### src/rtl/ll_scheduler.sv
// Round-robin push/pop scheduler sharing one linked_list among NUM_LISTS requesters.
// Define LL_SCHED_QUOTA_EN to cap each list at QUOTA entries.
module ll_scheduler #(
    parameter int NUM_ELEMS = 4,
    parameter int NUM_LISTS = 2,
    parameter int QUOTA     = 2,
    parameter int SEL_WIDTH = $clog2(NUM_LISTS),
    parameter int CNT_WIDTH = $clog2(NUM_ELEMS + 1)
) (
    input  logic                 clk,
    input  logic                 rst,
    input  logic [NUM_LISTS-1:0] push_req,
    input  logic [NUM_LISTS-1:0] pop_req,
    output logic [NUM_LISTS-1:0] push_gnt,
    output logic [NUM_LISTS-1:0] pop_gnt,
    output logic                 push,
    output logic                 pop,
    output logic [SEL_WIDTH-1:0] push_sel,
    output logic [SEL_WIDTH-1:0] pop_sel,
    output logic                 full,
    output logic [NUM_LISTS-1:0] empty
);

    if (NUM_LISTS < 2 || NUM_LISTS > NUM_ELEMS) begin : g_bad_lists
        $error("ll_scheduler: NUM_LISTS must be in 2..NUM_ELEMS");
    end
    if (QUOTA < 1 || QUOTA > NUM_ELEMS) begin : g_bad_quota
        $error("ll_scheduler: QUOTA must be in 1..NUM_ELEMS");
    end

    logic [CNT_WIDTH-1:0] count [NUM_LISTS];
    logic [CNT_WIDTH-1:0] total_count;
    logic [SEL_WIDTH-1:0] push_ptr;
    logic [SEL_WIDTH-1:0] pop_ptr;
    logic [NUM_LISTS-1:0] push_elig;
    logic [NUM_LISTS-1:0] pop_elig;
    logic [NUM_LISTS-1:0] push_win;
    logic [NUM_LISTS-1:0] pop_win;
    logic [SEL_WIDTH-1:0] push_idx;
    logic [SEL_WIDTH-1:0] pop_idx;
    logic                 mem_full;

    // First eligible index at or after ptr, wrapping mod NUM_LISTS.
    function automatic logic [NUM_LISTS-1:0] rr_pick(
        input logic [NUM_LISTS-1:0] elig,
        input logic [SEL_WIDTH-1:0] ptr
    );
        logic [NUM_LISTS-1:0] win;
        int idx;
        win = '0;
        idx = 0;
        for (int i = 0; i < NUM_LISTS; i++) begin
            idx = (int'(ptr) + i) % NUM_LISTS;
            if (win == '0 && elig[idx]) win[idx] = 1'b1;
        end
        return win;
    endfunction

    function automatic logic [SEL_WIDTH-1:0] enc(input logic [NUM_LISTS-1:0] win);
        logic [SEL_WIDTH-1:0] sel;
        sel = '0;
        for (int i = 0; i < NUM_LISTS; i++) begin
            if (win[i]) sel = SEL_WIDTH'(i);
        end
        return sel;
    endfunction

    function automatic logic [SEL_WIDTH-1:0] wrap_inc(input logic [SEL_WIDTH-1:0] idx);
        return SEL_WIDTH'((int'(idx) + 1) % NUM_LISTS);
    endfunction

    assign mem_full = (total_count == CNT_WIDTH'(NUM_ELEMS));

    always_comb begin
        push_elig = '0;
        pop_elig  = '0;
        for (int k = 0; k < NUM_LISTS; k++) begin
            pop_elig[k]  = pop_req[k] && (count[k] != '0);
            push_elig[k] = push_req[k] && !mem_full;
`ifdef LL_SCHED_QUOTA_EN
            if (count[k] >= CNT_WIDTH'(QUOTA)) push_elig[k] = 1'b0;
`endif
        end
    end

    assign push_win = rr_pick(push_elig, push_ptr);
    assign pop_win  = rr_pick(pop_elig, pop_ptr);
    assign push_idx = enc(push_win);
    assign pop_idx  = enc(pop_win);

    // Grants are squashed during reset so the list sees nothing in flight.
    assign push_gnt = rst ? '0 : push_win;
    assign pop_gnt  = rst ? '0 : pop_win;
    assign push     = |push_gnt;
    assign pop      = |pop_gnt;
    assign push_sel = rst ? '0 : push_idx;
    assign pop_sel  = rst ? '0 : pop_idx;
    assign full     = mem_full;

    always_comb begin
        empty = '0;
        for (int k = 0; k < NUM_LISTS; k++) begin
            empty[k] = (count[k] == '0);
        end
    end

    always_ff @(posedge clk or posedge rst) begin
        if (rst) begin
            total_count <= '0;
            push_ptr    <= '0;
            pop_ptr     <= '0;
            for (int k = 0; k < NUM_LISTS; k++) begin
                count[k] <= '0;
            end
        end else begin
            for (int k = 0; k < NUM_LISTS; k++) begin
                count[k] <= count[k] + CNT_WIDTH'(push_win[k])
                                     - CNT_WIDTH'(pop_win[k]);
            end
            total_count <= total_count + CNT_WIDTH'(|push_win)
                                       - CNT_WIDTH'(|pop_win);
            if (|push_win) push_ptr <= wrap_inc(push_idx);
            if (|pop_win)  pop_ptr  <= wrap_inc(pop_idx);
        end
    end

endmodule

### config.mk
export PLATFORM = asap7
export DESIGN_NAME = ll_scheduler
export DESIGN_NICKNAME = d
export VERILOG_FILES = /design/src/rtl/ll_scheduler.sv
export SDC_FILE = /design/constraint.sdc
export NUM_CORES = 1
export LEC_CHECK = 0
export BUFFER_PORTS_ARGS = -buffer_cell BUFx2_ASAP7_75t_R
export CORE_UTILIZATION = 30
export CORNER = BC
export DETAILED_ROUTE_END_ITERATION = 7
export HOLD_SLACK_MARGIN = 2.0
export PLACE_DENSITY_LB_ADDON = 0.1
export SLEW_MARGIN = 20
export SYNTH_ARGS = -nofsm -noshare
export SYNTH_HDL_FRONTEND = slang
export SYNTH_SLANG_ARGS = --single-unit
### constraint.sdc
# times in ps, capacitances in fF
create_clock -name clk -period 260 [get_ports clk]
set_clock_uncertainty 10 [all_clocks]
set_input_delay 13 -clock clk [delete_from_list [all_inputs] [get_ports clk]]
set_output_delay 13 -clock clk [all_outputs]
set_load 1 [all_outputs]
==> flow_metrics.tcl, run 1 <==
set metrics [dict create \
    outcome "complete, no violations" \
    yosysUniqueCellTypes 27 \
    place_ws_ps 21.35 \
    cp-end-kind "flop" \
    async_reset_ff_share_pct 100.0 \
    cp.required_ps 267 \
    tns_ps 0 \
    routed_wl_um 201 \
    hpwl_um 171.8 \
    syn_area_sq_um 11.78 \
    nNetsFinal 119 \
    path_cells "NAND3x2 -> AO211x2 -> XOR2x2 -> NOR2x1 -> FAx1 -> XNOR2x2 -> XNOR2x2" \
    rsz0062_at_grt "no" \
    layout-drive-gt1-share_pct 46.79 \
    cts_resized 0 \
    die_h_um 8.266 \
    crit_path_max_fanout 5 \
    cts_made_buffers 3 \
    start_kind "flop" \
    finalSetupViolations 0 \
    synth_common_cells "INVx1, DFFASRHQNx1, AND2x2, XNOR2x2" \
    initial_core_util_pct 31.94 \
    finalHoldViolations 0 \
    worst_slack_ps 18.04 \
    max_slew.worst_pin.slew_ps 82.57 \
    area_growth_pct 28.59 \
    port_buffers 16 \
    syn_avg_cell_area_sq_um 0.1530 \
    postCtsSetupRepairBufs 0 \
    drcViolationCount 0 \
    fmax_ghz 4.133 \
    crit_path_frequent_cell "XNOR2x2" \
    slowest_stage "DFFASRHQNx1" \
    drtPass1Iterations 3 \
    ys_warn_count 1 \
    wire_per_inst_um 1.314 \
    hp-class "input pin to flop" \
    cts_tree "done" \
    synth_ff_type "DFFASRHQNx1" \
    core_area_sq_um 36.89 \
    io_pins 17 \
    die_width_um 8.266 \
    root_buffer "BUFx2" \
    dieArea_sq_um 68.33 \
    clk_transition_reported_paths_ps 17 \
    syn_inst 77 \
    first_global_vias 797 \
    vias 737 \
    grt_remaining_overflow 0 \
    drv_slew 0 \
    clkLatencyLatePin_ps 30 \
    yosysTopAreaCell "DFFASRHQNx1" \
    synth_most_common_cell "INVx1" \
    slew-limit-headroom_pct 74.20 \
    path_class "flop to flop" \
    grt_first_pass_wirelength_um 340 \
    fp-row-count 22 \
    htreeDepth 1 \
    p_leak_nw 7.772 \
    cp.arrival_ps 249 \
    globalplace.congestion 0.4659 \
    cts.sinks 11 \
    crit_family "XOR/XNOR gates" \
    cp_num_buf_inv 0 \
    grt_usage_pct 4.127 \
    fin_crit_ps 242.0 \
    synth_area_leaders "DFFASRHQNx1, XNOR2x2, AO211x2" \
    synth.top_cell.area_share_pct 35.40 \
    cts_buffer_depth 2 \
    ant_nets 0 \
    cts-hold-fix-buffers 1 \
    power_density_nw_per_um2 36080 \
    irDropWorstVdd_mv 5.586 \
    finalCritPeriodShare_pct 93.06 \
    drv_cap 0 \
    yosysSeqAreaShare_pct 35.40 \
    critical-path-max-stage-delay_ps 59 \
    viasPerCell 4.817 \
    diodes 0 \
    drt_iter0_drc 18 \
    synth-seq-cells 11 \
    grt_start_max_net_pins 15 \
]
path summary, 6_finish.rpt:
kind                                      start  cells past startpoint  slack (ps)                        to
hold reg to reg            push_ptr$_DFFE_PP0P_                      1          34      push_ptr$_DFFE_PP0P_
setup reg to reg             count[3]$_DFF_PP0_                      7          18        count[2]$_DFF_PP0_
hold / removal                       pop_req[0]                      3           3        count[3]$_DFF_PP0_
min in group asynchronous                   rst                      3           7  total_count[1]$_DFF_PP0_
setup / recovery             count[3]$_DFF_PP0_                      7          18        count[2]$_DFF_PP0_
max in group asynchronous                   rst                      3         216       pop_ptr$_DFFE_PP0P_
registers in the layout, summed over array words and instances, names as in the netlist:
signal and cells:
count 6, total_count 3, push_ptr 1, pop_ptr 1
routing by layer:
layer	up-vias	global-route usage, %	part of all wire (%)	wire, um
M1	291	-	-	-
M2	401	8.761	40	80
M3	30	7.721	48	97
M4	15	1.781	5.5	11
M5	0	2.062	5.5	11
M6	0	0	0	0
M7	-	0	0	0
kinds of logic (layout without fill, tap and decap cells):
| logic type | after synthesis | in the layout | synth area share [%] |
|---|---|---|---|
| flops | 11 | 11 | 35.40 |
| simple gates | 23 | 23 | 21.66 |
| compound gates | 12 | 12 | 16.34 |
| fa+ha+maj | 3 | 3 | 5.198 |
| other cells | 1 | 11 | 0.3713 |
| buf+inv | 17 | 39 | 7.054 |
| xor+xnor | 10 | 10 | 13.99 |
power by group:
group	internal [mW]	switching, mW
logic	0.195	0.136
clock network	0.0204	0.0223
registers	0.124	0.0488
total	0.339	0.207
area by class of cell:
| cell class | instances | area (sq um) |
|---|---|---|
| multi-input combinational | 48 | 6.736 |
| sequential | 11 | 4.170 |
| fill | 207 | 21.74 |
| timing repair buffer | 20 | 1.502 |
| clock buffer | 4 | 0.2916 |
| tap | 44 | 1.283 |
| tie | 11 | 0.4811 |
| inverter | 15 | 0.6853 |
through the flow:
step	util (%)	instances	total power, mW	cell area (sq um)	hold WS, ps
2_1_floorplan	-	87	0.4574	12.22	5.351
3_5_place_dp	40.08	148	0.5073	14.78	30.10
6_report	41.07	153	0.5465	15.15	2.887
5_1_grt	41.07	153	0.5677	15.15	2.994
4_1_cts	41.07	153	0.5511	15.15	2.685
3_3_place_gp	40.08	148	0.5072	14.78	30.13
worst reg2reg max path, stage by stage (launching register included):
cell and delay [ps]:
DFFASRHQNx1 59, NAND3x2 24, AO211x2 30, XOR2x2 29, NOR2x1 11, FAx1 18
XNOR2x2 28, XNOR2x2 20
cell usage in the layout (no fill, tap or decap), types with 2 or more instances in the layout:
master | netlist | final
BUFx2 | 2 | 21
INVx1 | 14 | 14
AND3x1 | 3 | 3
AOI221x1 | 2 | 2
XOR2x1 | 3 | 3
BUFx3 | 0 | 3
TIEHIx1 | 1 | 11
XNOR2x2 | 6 | 6
NOR2x1 | 3 | 3
AO211x2 | 3 | 3
OR4x1 | 2 | 2
DFFASRHQNx1 | 11 | 11
NAND3x2 | 2 | 2
AND2x2 | 6 | 6
OA21x2 | 3 | 3
FAx1 | 3 | 3
OR2x2 | 2 | 2
Power figures use the tool's default switching activity.
==> inputs of run 2 (changes only) <==
--- a/config.mk
+++ b/config.mk
@@ -6,7 +6,8 @@
 export NUM_CORES = 1
 export LEC_CHECK = 0
 export BUFFER_PORTS_ARGS = -buffer_cell BUFx2_ASAP7_75t_R
-export CORE_UTILIZATION = 30
+export CORE_ASPECT_RATIO = 0.9
+export CORE_UTILIZATION = 35
 export CORNER = BC
 export DETAILED_ROUTE_END_ITERATION = 7
 export HOLD_SLACK_MARGIN = 2.0
==> constraint.sdc (replaced) <==
# times in ps, capacitances in fF
create_clock -name clk -period 290 [get_ports clk]
set_clock_uncertainty 10 [all_clocks]
set_input_delay 14.5 -clock clk [delete_from_list [all_inputs] [get_ports clk]]
set_output_delay 14.5 -clock clk [all_outputs]
set_load 1 [all_outputs]
==> flow_metrics.tcl, run 2 (same netlist as run 1, synthesis figures left out) <==
set metrics [dict create \
    outcome "complete, no violations" \
    reg_top3 "count: 6 flops, total_count: 3 flops" \
    m4_usage_pct 1.898 \
    core_area_sq_um 32.66 \
    dieArea_sq_um 60.90 \
    cts_buffer_depth 2 \
    cts_made_buffers 3 \
    p_leak_nw 7.663 \
    ant_nets 0 \
    groute.layer.m3.usage_pct 8.046 \
    drv_cap 0 \
    post-route-util_pct 45.67 \
    cts_tree "done" \
    drcViolationCount 0 \
    final_common_cell "BUFx2" \
    grt_start_max_net_pins 15 \
    io_pins 17 \
    htreeDepth 1 \
    routed_wl_um 200 \
    grtUsagem2_pct 9.755 \
    max_slew.worst_pin.slew_ps 83.03 \
    min_path_cells 3 \
    rsz0062_at_grt "no" \
    r2r_slack_ps 43 \
    initial_core_util_pct 36.07 \
    grt_remaining_overflow 0 \
    drt_iter0_drc 10 \
    finalSetupViolations 0 \
    regArea_sq_um 4.170 \
    crit_path_max_fanout 4 \
    start_kind "flop" \
    layout-drive-gt1-share_pct 46.30 \
    hpwl_um 166.4 \
    die_h_um 7.504 \
    diodes 0 \
    first_global_vias 767 \
    tns_ps 0 \
    finalCritPeriodShare_pct 85.13 \
    viasPerCell 5.216 \
    root_buffer "BUFx2" \
    busiest_layer "M2" \
    globalplace.congestion 0.4755 \
    hold_start "pop_req[0]" \
    drv_slew 0 \
    clkLatencyLatePin_ps 30 \
    nFillCells 166 \
    finalHoldViolations 0 \
    port_buffers 16 \
    rr_worst_depth 8 \
    cp.required_ps 297 \
    die_width_um 8.115 \
    power_density_nw_per_um2 32310 \
    reg2reg_from "count[0]$_DFF_PP0_" \
    largest_register "count" \
    grt_first_pass_wirelength_um 335 \
    slew-limit-headroom_pct 74.05 \
    fmax_ghz 4.051 \
    holdWs_ps 6.410 \
    cp.arrival_ps 253 \
    area_growth_pct 26.60 \
    multi_input_comb_area_sq_um 6.736 \
    largest_reg_flops 6 \
    mostFrequentLayoutCells "BUFx2, INVx1, DFFASRHQNx1, TIEHIx1" \
    cts_resized 0 \
    clk_transition_reported_paths_ps 16 \
    cts.sinks 11 \
    nNetsFinal 118 \
    path_class "flop to flop" \
    drtPass1Iterations 2 \
    r2r-end "count[5]$_DFF_PP0_" \
    wire_per_inst_um 1.351 \
    fp-row-count 20 \
    irDropWorstVdd_mv 5.112 \
    hp-class "input pin to flop" \
    vias 772 \
    hold_path_end "count[3]$_DFF_PP0_" \
    fin_crit_ps 246.9 \
    grt_usage_pct 4.312 \
    cp-end-kind "flop" \
]
## run 2: per-layer routing
layer | up-vias | wire, um
M7 | - | 0
M6 | 0 | 0
M5 | 0 | 4
M4 | 12 | 14
M3 | 31 | 95
M2 | 440 | 85
M1 | 289 | -
## run 2: area by class of cell
type / count / share of cell area [%]
multi-input cells: 48 / 45.16
flip-flops and latches: 11 / 27.96
repair buffers: 19 / 9.286
well taps: 40 / 7.820
inverters: 15 / 4.594
tie cells: 11 / 3.226
clock buffers: 4 / 1.955
## run 2: worst max-delay path by stage
stage / startpoint / end / slack, ps
3_5_place_dp: count[4]$_DFF_PP0_ / count[2]$_DFF_PP0_ / 46
3_3_place_gp: count[0]$_DFF_PP0_ / count[5]$_DFF_PP0_ / 45
4_1_cts: count[0]$_DFF_PP0_ / count[5]$_DFF_PP0_ / 44
5_1_grt: count[0]$_DFF_PP0_ / count[5]$_DFF_PP0_ / 39
6_report: count[0]$_DFF_PP0_ / count[5]$_DFF_PP0_ / 43
2_1_floorplan: count[0]$_DFF_PP0_ / count[5]$_DFF_PP0_ / 52
## run 2: power by group
group / switching [mW] / internal (mW)
registers: 0.0483 / 0.111
clock network: 0.0195 / 0.0183
logic: 0.117 / 0.168
## run 2: critical path, stage by stage (launching register included)
cell and delay (ps):
DFFASRHQNx1 58, NAND3x2 25, INVx3 8, OR3x2 30, AND3x1 17, OA21x2 19
FAx1 16, XNOR2x2 29, XNOR2x2 20
## run 2: timing repair
| action | in CTS | in global routing |
|---|---|---|
| setup buffers | 0 | 0 |
| hold buffers | 3 | 0 |
| hold endpoints to repair | 12 | 0 |
## run 2: per-stage QoR
step | cell area (sq um) | power, mW | setup WS [ps] | cells
floorplan | 12.22 | 0.4100 | 52.43 | 87
global placement | 14.41 | 0.4443 | 45.34 | 141
detailed placement | 14.41 | 0.4451 | 45.84 | 141
CTS | 14.92 | 0.4862 | 43.52 | 148
global route | 14.92 | 0.4977 | 38.84 | 148
finish | 14.92 | 0.4820 | 43.12 | 148
==> inputs of run 3 (changes only) <==
==> constraint.sdc (replaced) <==
# times in ps, capacitances in fF
create_clock -name clk -period 280 [get_ports clk]
set_clock_uncertainty 10 [all_clocks]
set_input_delay 14 -clock clk [delete_from_list [all_inputs] [get_ports clk]]
set_output_delay 14 -clock clk [all_outputs]
set_load 1 [all_outputs]
==> flow_metrics.tcl, run 3 (same netlist as run 1, synthesis figures left out) <==
set metrics [dict create \
    p_int_uw 307.9 \
    vias 773 \
    area_growth_pct 26.60 \
    cts_made_buffers 3 \
    finalCritPeriodShare_pct 87.96 \
    drv_slew 0 \
    postCtsSetupRepairBufs 0 \
    tns_ps 0 \
    grt_first_pass_wirelength_um 342 \
    io_pins 17 \
    diodes 0 \
    clkLatencyLatePin_ps 30 \
    wire_per_inst_um 1.358 \
    fp-row-count 20 \
    drtPass1Iterations 2 \
    p_sw_uw 191.8 \
    finalHoldViolations 0 \
    port_buffers 16 \
    dieArea_sq_um 60.90 \
    finalSetupViolations 0 \
    hpwl_um 166.2 \
    p_leak_nw 7.663 \
    cp.arrival_ps 253 \
    initial_core_util_pct 36.07 \
    outcome "complete, no violations" \
    critical-path-max-stage-delay_ps 58 \
    postLayoutCellArea_sq_um 14.92 \
    cp.required_ps 287 \
    layout-drive-gt1-share_pct 46.30 \
    htreeDepth 1 \
    max_slew.worst_pin.slew_ps 83.94 \
    p_comb_share_pct 59.0 \
    crit_path_max_fanout 4 \
    regArea_sq_um 4.170 \
    nFillCells 180 \
    crit_family "simple AND/OR/NAND/NOR gates" \
    cp_num_buf_inv 1 \
    die_width_um 8.115 \
    multi_input_comb_area_sq_um 6.736 \
    cts.sinks 11 \
    hp-class "input pin to flop" \
    clk_transition_reported_paths_ps 16 \
    grt_start_max_net_pins 15 \
    pwr-share-clk_pct 7.8 \
    routed_wl_um 201 \
    grt_remaining_overflow 0 \
    power_density_nw_per_um2 33500 \
    slew-limit-headroom_pct 73.77 \
    cts_tree "done" \
    cts_resized 0 \
    globalplace.congestion 0.4755 \
    place_area_sq_um 14.41 \
    slowest_stage "DFFASRHQNx1" \
    path_cells "NAND3x2 -> INVx3 -> OR3x2 -> AND3x1 -> OA21x2 -> FAx1 -> XNOR2x2 -> XNOR2x2" \
    post-route-util_pct 45.67 \
    first_global_vias 764 \
    drt_iter0_drc 9 \
    ant_nets 0 \
    rsz0062_at_grt "no" \
    root_buffer "BUFx2" \
    fin_crit_ps 246.3 \
    seq_power_share_pct 33.1 \
    grt_usage_pct 4.430 \
    nNetsFinal 118 \
    core_area_sq_um 32.66 \
    largest_reg_flops 6 \
    path_class "flop to flop" \
    mostFrequentLayoutCells "BUFx2, INVx1, DFFASRHQNx1, TIEHIx1" \
    start_kind "flop" \
    final_common_cell "BUFx2" \
    largest_register "count" \
    die_h_um 7.504 \
    crit_path_frequent_cell "XNOR2x2" \
    fmax_ghz 4.060 \
    irDropWorstVdd_mv 4.776 \
    viasPerCell 5.223 \
    cp-end-kind "flop" \
    reg_top3 "count: 6 flops, total_count: 3 flops" \
    drv_cap 0 \
    switching_share_pct 38.38 \
    drcViolationCount 0 \
    cts_buffer_depth 2 \
]
-- run 3: per-layer routing --
layer,vias to the layer above,track usage [%],wire (um)
M1,288,-,-
M2,430,10.12,86
M3,43,8.203,93
M4,12,1.898,16
M5,0,1.631,5
M6,0,0,0
M7,-,0,0
-- run 3: through the flow --
stage	hold WS, ps	cells	setup slack (ps)	power (mW)
after floorplan	6.351	87	42.43	0.4247
after global placement	30.17	141	35.34	0.4602
after CTS	4.365	148	33.54	0.5036
after global routing	4.546	148	28.90	0.5173
after detailed placement	30.99	141	36.22	0.4612
final	5.301	148	33.70	0.4997
-- run 3: area by class of cell --
type | instances | share of cell area [%]
Multi-Input combinational cell | 48 | 45.16
Sequential cell | 11 | 27.96
Timing Repair Buffer | 19 | 9.286
Tap cell | 40 | 7.820
Inverter | 15 | 4.594
Tie cell | 11 | 3.226
Clock buffer | 4 | 1.955
-- run 3: worst register-to-register path, stage by stage, from the launching register on --
cell	delay, ps
DFFASRHQNx1	58
NAND3x2	25
INVx3	8
OR3x2	30
AND3x1	18
OA21x2	19
FAx1	16
XNOR2x2	29
XNOR2x2	20
-- run 3: worst paths after layout --
check                                     start                    to  slack (ps)  cells after the start
min reg2reg                push_ptr$_DFFE_PP0P_  push_ptr$_DFFE_PP0P_          35                      1
max reg2reg                  count[0]$_DFF_PP0_    count[5]$_DFF_PP0_          34                      8
max in group asynchronous                   rst   pop_ptr$_DFFE_PP0P_         234                      3
min in group asynchronous                   rst  push_ptr$_DFFE_PP0P_           9                      3
max                          count[0]$_DFF_PP0_    count[5]$_DFF_PP0_          34                      8
min                                  pop_req[0]    count[3]$_DFF_PP0_           5                      3
-- run 3: power groups by stage --
stage	registers, mW	clock network [mW]	logic (mW)
3_5_place_dp	0.168	0	0.293
3_3_place_gp	0.167	0	0.293
2_1_floorplan	0.164	0	0.261
5_1_grt	0.169	0.0422	0.307
4_1_cts	0.166	0.0405	0.297
6_report	0.166	0.0392	0.295
-- run 3: what timing repair did --
action / CTS / global route
setup endpoints to repair: 0 / 0
endpoints found under the hold margin: 12 / 0
hold buffers: 3 / 0
